`config.mk`:
```
export PLATFORM = asap7
export DESIGN_NAME = rns_ex_sequencer
export DESIGN_NICKNAME = d
export VERILOG_FILES = /design/src/rtl/rns_ex_sequencer.sv
export SDC_FILE = /design/constraint.sdc
export NUM_CORES = 1
export LEC_CHECK = 0
export ABC_CLOCK_PERIOD_IN_PS = 931
export BUFFER_PORTS_ARGS = -buffer_cell BUFx4_ASAP7_75t_R
export CORE_MARGIN = 2
export CORE_UTILIZATION = 55
export CORNER = BC
export DETAILED_ROUTE_END_ITERATION = 8
export GPL_ROUTABILITY_DRIVEN = 0
export PLACE_DENSITY = 0.79
export SYNTH_ARGS = -nofsm -noshare
export SYNTH_HDL_FRONTEND = slang
export SYNTH_SLANG_ARGS = --single-unit
```
`constraint.sdc`:
```
# times in ps, capacitances in fF
create_clock -name clk_i -period 931 [get_ports clk_i]
set_clock_uncertainty 20 [all_clocks]
set_input_delay 93.1 -clock clk_i [delete_from_list [all_inputs] [get_ports clk_i]]
set_output_delay 93.1 -clock clk_i [all_outputs]
set_load 1 [all_outputs]
```
`src/rtl/rns_ex_sequencer.sv`:
```
// rns_ex_sequencer: time-shares one 8-bit modular adder across NUM_DOMAINS RNS residue channels, one domain per cycle.
// Optional macro RNS_RANGE_CHECK_EN adds per-domain operand range flags captured at accept.
module rns_ex_sequencer #(
  parameter int NUM_DOMAINS = 3,
  parameter logic [NUM_DOMAINS*8-1:0] MODULI = {8'd251, 8'd253, 8'd255}
) (
  input  logic                     clk_i,
  input  logic                     reset_i,
  input  logic                     req_valid_i,
  output logic                     req_ready_o,
  input  logic [1:0]               op_sel_i,
  input  logic [NUM_DOMAINS*8-1:0] op1_i,
  input  logic [NUM_DOMAINS*8-1:0] op2_i,
  input  logic [2:0]               res_addr_i,
  input  logic                     flush_i,
  output logic                     stall_o,
  output logic                     rsp_valid_o,
  input  logic                     rsp_ready_i,
  output logic [NUM_DOMAINS*8-1:0] result_o,
  output logic [2:0]               rsp_addr_o,
  output logic [NUM_DOMAINS-1:0]   range_err_o
);
  localparam int IW = NUM_DOMAINS > 1 ? $clog2(NUM_DOMAINS) : 1;
  localparam logic [IW-1:0] LAST = IW'(NUM_DOMAINS - 1);
  typedef enum logic [1:0] {IDLE, RUN, DONE} state_t;
  state_t state_q, state_d;
  logic [IW-1:0] idx_q, idx_d;
  logic [NUM_DOMAINS*8-1:0] op1_q, op1_d, op2_q, op2_d, res_q, res_d;
  logic [1:0] op_q, op_d;
  logic [2:0] addr_q, addr_d;
  logic [7:0] a, b, m, r;
  logic [8:0] s;
  logic accept;
  assign accept = state_q == IDLE && req_valid_i && !flush_i;
  assign req_ready_o = state_q == IDLE && !flush_i;
  assign stall_o = state_q != IDLE;
  assign rsp_valid_o = state_q == DONE;
  assign result_o = res_q;
  assign rsp_addr_o = addr_q;
  always_comb begin
    a = '0;
    b = '0;
    m = '0;
    for (int k = 0; k < NUM_DOMAINS; k++)
      if (k == int'(idx_q)) begin
        a = op1_q[(NUM_DOMAINS-1-k)*8 +: 8];
        b = op2_q[(NUM_DOMAINS-1-k)*8 +: 8];
        m = MODULI[(NUM_DOMAINS-1-k)*8 +: 8];
      end
    s = op_q == 2'b00 ? {1'b0, a} + {1'b0, b} :
        op_q == 2'b01 ? {1'b0, a} + (b == 8'd0 ? 9'd0 : {1'b0, m} - {1'b0, b}) :
        op_q == 2'b10 ? {a, 1'b0} : {1'b0, a};
    r = s >= {1'b0, m} ? 8'(s - {1'b0, m}) : s[7:0];
  end
  always_comb begin
    state_d = state_q;
    idx_d = idx_q;
    op1_d = op1_q;
    op2_d = op2_q;
    op_d = op_q;
    addr_d = addr_q;
    res_d = res_q;
    case (state_q)
      IDLE: if (accept) begin
        state_d = RUN;
        idx_d = '0;
        op1_d = op1_i;
        op2_d = op2_i;
        op_d = op_sel_i;
        addr_d = res_addr_i;
        res_d = '0;
      end
      RUN: if (flush_i) begin
        state_d = IDLE;
        idx_d = '0;
      end else begin
        for (int k = 0; k < NUM_DOMAINS; k++)
          if (k == int'(idx_q)) res_d[(NUM_DOMAINS-1-k)*8 +: 8] = r;
        state_d = idx_q == LAST ? DONE : RUN;
        idx_d = idx_q == LAST ? '0 : idx_q + 1'b1;
      end
      DONE: state_d = flush_i || rsp_ready_i ? IDLE : DONE;
      default: state_d = IDLE;
    endcase
  end
  always_ff @(posedge clk_i) begin
    if (reset_i) begin
      state_q <= IDLE;
      idx_q <= '0;
      op1_q <= '0;
      op2_q <= '0;
      op_q <= '0;
      addr_q <= '0;
      res_q <= '0;
    end else begin
      state_q <= state_d;
      idx_q <= idx_d;
      op1_q <= op1_d;
      op2_q <= op2_d;
      op_q <= op_d;
      addr_q <= addr_d;
      res_q <= res_d;
    end
  end
`ifdef RNS_RANGE_CHECK_EN
  logic [NUM_DOMAINS-1:0] rerr_q, rerr_d;
  // Flag bits follow the operand packing: domain 0 lands in the MSB.
  always_comb begin
    rerr_d = rerr_q;
    if (accept)
      for (int k = 0; k < NUM_DOMAINS; k++)
        rerr_d[NUM_DOMAINS-1-k] = (op1_i[(NUM_DOMAINS-1-k)*8 +: 8] >= MODULI[(NUM_DOMAINS-1-k)*8 +: 8]) |
          (op2_i[(NUM_DOMAINS-1-k)*8 +: 8] >= MODULI[(NUM_DOMAINS-1-k)*8 +: 8] && op_sel_i != 2'b11);
    else if (state_q != IDLE && flush_i)
      rerr_d = '0;
  end
  always_ff @(posedge clk_i) rerr_q <= reset_i ? '0 : rerr_d;
  assign range_err_o = rerr_q;
`else
  assign range_err_o = '0;
`endif
endmodule

```
==> results.md, run 1 <==
- Outcome: finished clean
- Finished Core Util: 0.6438
- CTS buffer count: 9
- CP endpoint kind: flop
- Initial DRC Count: between 100 and 150
- Share of layout cells above drive strength 1: 0.4368
- Setup TNS: 0 ps
- CP arrival: 678 ps
- DR WL M3: 796 um
- Asr flop ratio synth: 0
- Initial Util: 0.5626
- Top routing layer used: M7
- Final net count: between 700 and 800
- Pre-Repair DR Iteration Count: 4
- DRC Markers: 0
- Number of buffer and inverter stages on the critical path: 2
- Synthesized instance count: roughly 630
- FP Rows: between 40 and 50
- Max-cap violations: 0
- Synthesized area: around 77 um^2
- P_sw: about 0.00012 W
- Crit path required time: 959 ps
- Synth cell types: 46
- Register bit total from synthesis: a little over 80
- DRT antenna net count: 0
- Final Hold Vio Count: 0
- CTS tree: done
- Total die area: between 200 and 250 um^2
- Worst-Skew Late Latency: 49 ps
- Setup crit start: idx_q[1]$_SDFFE_PP0P_
- Gr ovfl total: 0
- First-pass GRT wire length: between 2000 and 3000 um
- YS warnings: 1
- Synth Flop Type: DFFHQNx1
- Peak supply drop: about 1.8 mV
- Switching share of power: 0.3001
- Post-cts hold buffer count: 0
- Drt wl/cell: around 2.1 um
- Via count: between 5000 and 6000
- Highest clock rate: ~1500 MHz
- Final Max Slew Viols: 0
- WL M2: 575 um
- Reg-to-reg endpoint: result_o[19]$_SDFFE_PP0P_
- Area grow syn2layout: 14.42%
- Clock transition at the registers of the reported paths: between 15 and 20 ps
- RSZ-0062 raised after global routing: no
- Drt via density: 7.448
- Vias in the first global route: roughly 5400
- CP max stage delay: between 90 and 100 ps
- Die Ht: approximately 16 um
- Filler cell count: between 700 and 800
- Internal power: 0.0002710 W
- Die width: 15.80 um
- M4 wire len: ~190 um
- Clk root buf: BUFx4
- Core Box Area: around 140 um^2
- Sink Count: 81
- Post-CTS sizing: 0
- Setup violators final: 0
- Period utilization: 0.6986
- Max Root-Sink Buffers: 2
- Power share of the clock group: 0.269
- Flop2flop setup slack: 281 ps
- Seq/Total Area, Yosys: 0.3086
- Start of the worst register-to-register path: idx_q[1]$_SDFFE_PP0P_
- Power Density: about 4400 nW/um^2
- CP top delay family: compound AO/OA/AOI/OAI gates
- WS Path Type: reg -> reg
- Min Clock Period, post-route: roughly 650 ps
- CP Launch Type: flop
- Number of setup buffers added after CTS: 0
- All-Layer GR Usage: 0.08096
- Type of the worst min-delay path: reg -> reg
- DP HPWL: between 1000 and 1500 um
- Syn_area_per_cell: roughly 0.12 um^2
- CP max stage cell: DFFHQNx1
- WL final: approximately 1700 um
- Cell Chain, Critical Path: INVx2 -> AND2x4 -> AO22x2 -> INVx2 -> AND4x2 -> NAND2x2 -> AND2x2 -> FAx1 -> XOR2x2 -> AND2x2 -> XNOR2x2 -> AO21x1 -> FAx1 -> OA211x2 -> NAND2x1 -> AO21x1 -> OAI21x1 -> AOI211x1 -> AO21x1 -> AO32x1
- Largest net degree at the start of global routing: 70
- I/O pin cnt: approximately 90
- Worst reg2reg path depth: 20
- Sequential cell fraction of total power: 0.376
- Number of I/O port buffers: 87
- H-tree depth: 3
- Pleak: a little under 60 nW
- Comb power frac: 0.355
- Worst Tran Pin Value: around 170 ps
- Diodes inserted: 0
- Max_slew headroom: 0.4656
- Worst Path Max Fanout: 26
- Most frequent cell on the critical path: AO21x1
- CP Capture Point: result_o[19]$_SDFFE_PP0P_
- CP Depth: 20
layout by cell type, fill, tap and decap left out, drive strengths merged, types with 7 or more instances in the layout:
cell	n
OR2	33
OA21	21
INV	76
AND4	7
XNOR2	19
AND2	31
AND3	20
OR3	15
AO21	53
BUF	104
NAND2	52
AOI21	11
NOR2	26
DFFHQN	81
OAI21	11
OA211	69
AO22	8
AO32	7
power by group through the flow:
stage,clock [W],sequential (W),combinational (W)
global route,0.000109,0.000146,0.000143
detailed placement,0,0.000150,0.000137
global placement,0,0.000150,0.000135
finish,0.000104,0.000146,0.000137
CTS,0.000105,0.000146,0.000137
floorplan,0,0.000149,0.000119
synth_stat cells (3+ instances only):
| library cell | number | area, um^2 |
|---|---|---|
| AOI21x1 | 11 | 1.283 |
| FAx1 | 6 | 1.225 |
| NAND2x1 | 49 | 4.287 |
| AO32x1 | 7 | 0.8165 |
| AND2x2 | 30 | 2.624 |
| OR3x1 | 15 | 1.312 |
| XNOR2x2 | 16 | 2.566 |
| NOR2x1 | 26 | 2.274 |
| INVx1 | 74 | 3.237 |
| OR2x2 | 33 | 2.887 |
| AND4x1 | 6 | 0.6124 |
| AOI22x1 | 5 | 0.7290 |
| MAJx2 | 6 | 0.7873 |
| AND3x1 | 20 | 1.750 |
| XOR2x2 | 3 | 0.4811 |
| DFFHQNx1 | 81 | 23.62 |
| BUFx2 | 35 | 2.552 |
| OA211x2 | 69 | 8.048 |
| OA21x2 | 21 | 2.143 |
| OA22x2 | 6 | 0.8748 |
| AO21x1 | 52 | 4.549 |
| OAI21x1 | 11 | 1.283 |
| NAND2x2 | 3 | 0.4374 |
| OR4x1 | 4 | 0.4082 |
| AO22x1 | 7 | 0.9185 |
| XNOR2x1 | 3 | 0.5249 |
| OAI22x1 | 5 | 0.7290 |
routing by layer:
metal	track usage	vias up
M6	0.0004941	2
M2	0.1720	3114
M4	0.03253	78
M7	0.0006909	-
M1	-	2273
M3	0.1592	355
M5	0.03132	2
metrics by stage:
step	hold WS (ps)	std cells	setup WS, ps	instance area, um^2	power, W
finish	23.75	782	280.6	87.58	0.0003873
CTS	23.94	782	282.9	87.58	0.0003879
floorplan	21.77	631	401.3	76.63	0.0002682
global route	25.42	782	257.5	87.58	0.0003978
global placement	23.22	767	289.7	85.21	0.0002859
detailed placement	23.49	767	279.8	85.21	0.0002873
how the worst min path moves through the flow:
stage	startpoint	end	slack [ps]	cells past startpoint
after floorplan	result_o[12]$_SDFFE_PP0P_	result_o[12]$_SDFFE_PP0P_	22	2
after global placement	result_o[6]$_SDFFE_PP0P_	result_o[6]$_SDFFE_PP0P_	23	2
after detailed placement	result_o[4]$_SDFFE_PP0P_	result_o[4]$_SDFFE_PP0P_	23	2
after CTS	result_o[4]$_SDFFE_PP0P_	result_o[4]$_SDFFE_PP0P_	24	2
after global routing	result_o[6]$_SDFFE_PP0P_	result_o[6]$_SDFFE_PP0P_	25	2
final	result_o[4]$_SDFFE_PP0P_	result_o[4]$_SDFFE_PP0P_	24	2
cell type report:
cell class / instances / area [um^2] / share of cell area
multi-input cells: 431 / 46.45 / 0.5304
tie cells: 3 / 0.1312 / 0.001498
clock buffers: 14 / 2.056 / 0.02347
repair buffers: 90 / 9.142 / 0.1044
inverters: 76 / 3.353 / 0.03829
well taps: 86 / 2.508 / 0.02863
clock inverters: 1 / 0.3208 / 0.003662
flip-flops and latches: 81 / 23.62 / 0.2697
cell families after synthesis:
group / Yosys count / synth area share
compound gates: 205 / 0.3051
simple gates: 192 / 0.2280
buf+inv: 116 / 0.08476
flops: 81 / 0.3086
xor+xnor: 22 / 0.04667
fa+ha+maj: 12 / 0.02629
other cells: 1 / 0.0005714
worst register-to-register path, stage delays in order (launching register included):
cell	delay, ps
DFFHQNx1	97
INVx2	54
AND2x4	40
AO22x2	25
INVx2	9
AND4x2	35
NAND2x2	19
AND2x2	23
FAx1	25
XOR2x2	31
AND2x2	15
XNOR2x2	24
AO21x1	22
FAx1	42
OA211x2	28
NAND2x1	11
AO21x1	20
OAI21x1	37
AOI211x1	28
AO21x1	23
AO32x1	23
state kept, by name, summed over array words and instances (netlist names):
signal and flops:
op1_q 24, op2_q 24, result_o 24, rsp_addr_o 3
idx_q 2, op_q 2, state_q 2
Note: power is estimated with default switching activity, not from simulation.
==> run 2: changes to the inputs <==
--- a/config.mk
+++ b/config.mk
@@ -5,7 +5,7 @@
 export SDC_FILE = /design/constraint.sdc
 export NUM_CORES = 1
 export LEC_CHECK = 0
-export ABC_CLOCK_PERIOD_IN_PS = 931
+export ABC_CLOCK_PERIOD_IN_PS = 660
 export BUFFER_PORTS_ARGS = -buffer_cell BUFx4_ASAP7_75t_R
 export CORE_MARGIN = 2
 export CORE_UTILIZATION = 55
==> constraint.sdc (replaced) <==
# times in ps, capacitances in fF
create_clock -name clk_i -period 660 [get_ports clk_i]
set_clock_uncertainty 20 [all_clocks]
set_input_delay 66 -clock clk_i [delete_from_list [all_inputs] [get_ports clk_i]]
set_output_delay 66 -clock clk_i [all_outputs]
set_load 1 [all_outputs]
==> results.md, run 2 (synthesis results as in run 1) <==
- Type of the worst min-delay path: in -> reg
- Peak supply drop: between 2 and 2.5 mV
- RSZ-0062 raised after global routing: no
- Sink Count: roughly 80
- Drt via density: approximately 7.4
- Clk root buf: BUFx4
- Crit path required time: a little under 700 ps
- Worst Tran Pin Value: 181.3 ps
- FP Rows: 43
- WL M2: 614 um
- Power Density: 6114 nW/um^2
- Final net count: between 700 and 800
- Hold Path Depth: 2
- First-pass GRT wire length: 2698 um
- Commonest non-fill, non-tap cells in the layout: BUFx4, DFFHQNx1, INVx1, OA211x2, AO21x1
- Final Hold Vio Count: 0
- Gr ovfl total: 0
- Worst slack, placed: between 70 and 80 ps
- Setup violators final: 0
- Max-cap violations: 0
- Die Ht: between 15 and 20 um
- Area grow syn2layout: 14.46%
- Post-cts hold buffer count: 0
- Die width: 15.80 um
- CP arrival: slightly above 600 ps
- Commonest non-fill, non-tap cell in the layout: BUFx4
- Setup TNS: 0 ps
- Post-CTS sizing: 0
- CP Launch Type: flop
- Min Clock Period, post-route: 586.5 ps
- WL final: between 1500 and 2000 um
- Highest clock rate: 1705 MHz
- Final Max Slew Viols: 0
- Worst-Skew Late Latency: about 49 ps
- Pre-Repair DR Iteration Count: 4
- DRT antenna net count: 0
- Diodes inserted: 0
- Total die area: between 200 and 250 um^2
- Filler cell count: 700
- Max_slew headroom: 0.4336
- DP HPWL: ~1300 um
- CTS buffer count: 9
- CP endpoint kind: flop
- Max Root-Sink Buffers: 2
- Setup WS post-layout: ~74 ps
- I/O pin cnt: 91
- Finished Layout Cells: 786
- Largest net degree at the start of global routing: 70
- Number of setup buffers added after CTS: 0
- Drt wl/cell: between 2 and 2.5 um
- Core Box Area: between 100 and 150 um^2
- Number of I/O port buffers: 87
- Pleak: around 60 nW
- Share of layout cells above drive strength 1: 0.4400
- CTS tree: done
- H-tree depth: 3
- Placed cells: just under 800
- Initial Util: 0.5626
- Vias in the first global route: 5449
- M4 wire len: 172 um
- DR WL M3: between 800 and 900 um
- Hold Slack: 20.06 ps
- Worst Path Max Fanout: 13
- Period utilization: 0.8886
- Via count: around 5800
- Clock transition at the registers of the reported paths: between 15 and 20 ps
- All-Layer GR Usage: 0.08301
- Outcome: finished clean
- Initial DRC Count: about 210
- DRC Markers: 0
- Worst reg2reg path depth: 20
- WS Path Type: reg -> reg
## run 2: cell count changes in the layout (fill, tap and decap cells not counted), sizes merged
cell	change
BUF	+3
CKINVDC	-1
INV	+2
## run 2: worst paths after layout
path / from / endpoint / slack, ps
hold / removal: op2_i[16] / op2_q[16]$_SDFFE_PP0P_ / 20
hold reg to reg: result_o[6]$_SDFFE_PP0P_ / result_o[6]$_SDFFE_PP0P_ / 23
setup reg to reg: idx_q[1]$_SDFFE_PP0P_ / result_o[19]$_SDFFE_PP0P_ / 74
setup / recovery: idx_q[1]$_SDFFE_PP0P_ / result_o[19]$_SDFFE_PP0P_ / 74
## run 2: where the power goes
group	switching (W)	internal (W)
Combinational	0.0000906	0.000104
Clock	0.0000667	0.0000691
Sequential	0.00000823	0.000197
## run 2: layout make-up
class | instances | area (um^2) | share of cell area
clock buffer | 13 | 1.735 | 0.01980
clock inverter | 2 | 0.2041 | 0.002330
inverter | 76 | 3.353 | 0.03828
multi-input combinational | 431 | 46.45 | 0.5302
sequential | 81 | 23.62 | 0.2696
tap | 86 | 2.508 | 0.02862
tie | 3 | 0.1312 | 0.001498
timing repair buffer | 94 | 9.608 | 0.1097
## run 2: per-stage QoR
stage	total power (W)	utilization	instance area [um^2]
floorplan	0.0003783	-	76.63
global route	0.0005497	0.6440	87.61
CTS	0.0005357	0.6440	87.61
finish	0.0005356	0.6440	87.61
global placement	0.0004038	0.6297	85.67
detailed placement	0.0004059	0.6297	85.67
## run 2: worst max-delay path: stages (launching register included)
cell	delay (ps)
DFFHQNx1	70
INVx2	19
BUFx3	28
AND3x1	20
NOR2x1	17
AND4x2	38
NAND2x2	18
AND2x2	23
FAx1	24
XOR2x2	30
AND2x2	14
XNOR2x2	24
AO21x1	21
FAx1	42
OA211x2	28
NAND2x1	10
AO21x1	19
OAI21x1	37
AOI211x1	27
AO21x1	24
AO32x1	24
## run 2: per-layer routing
| layer | share of wire | global-route usage |
|---|---|---|
| M7 | 0 | 0 |
| M6 | 0 | 0 |
| M5 | 0.041 | 0.02427 |
| M4 | 0.10 | 0.03126 |
| M3 | 0.49 | 0.1677 |
| M2 | 0.36 | 0.1805 |
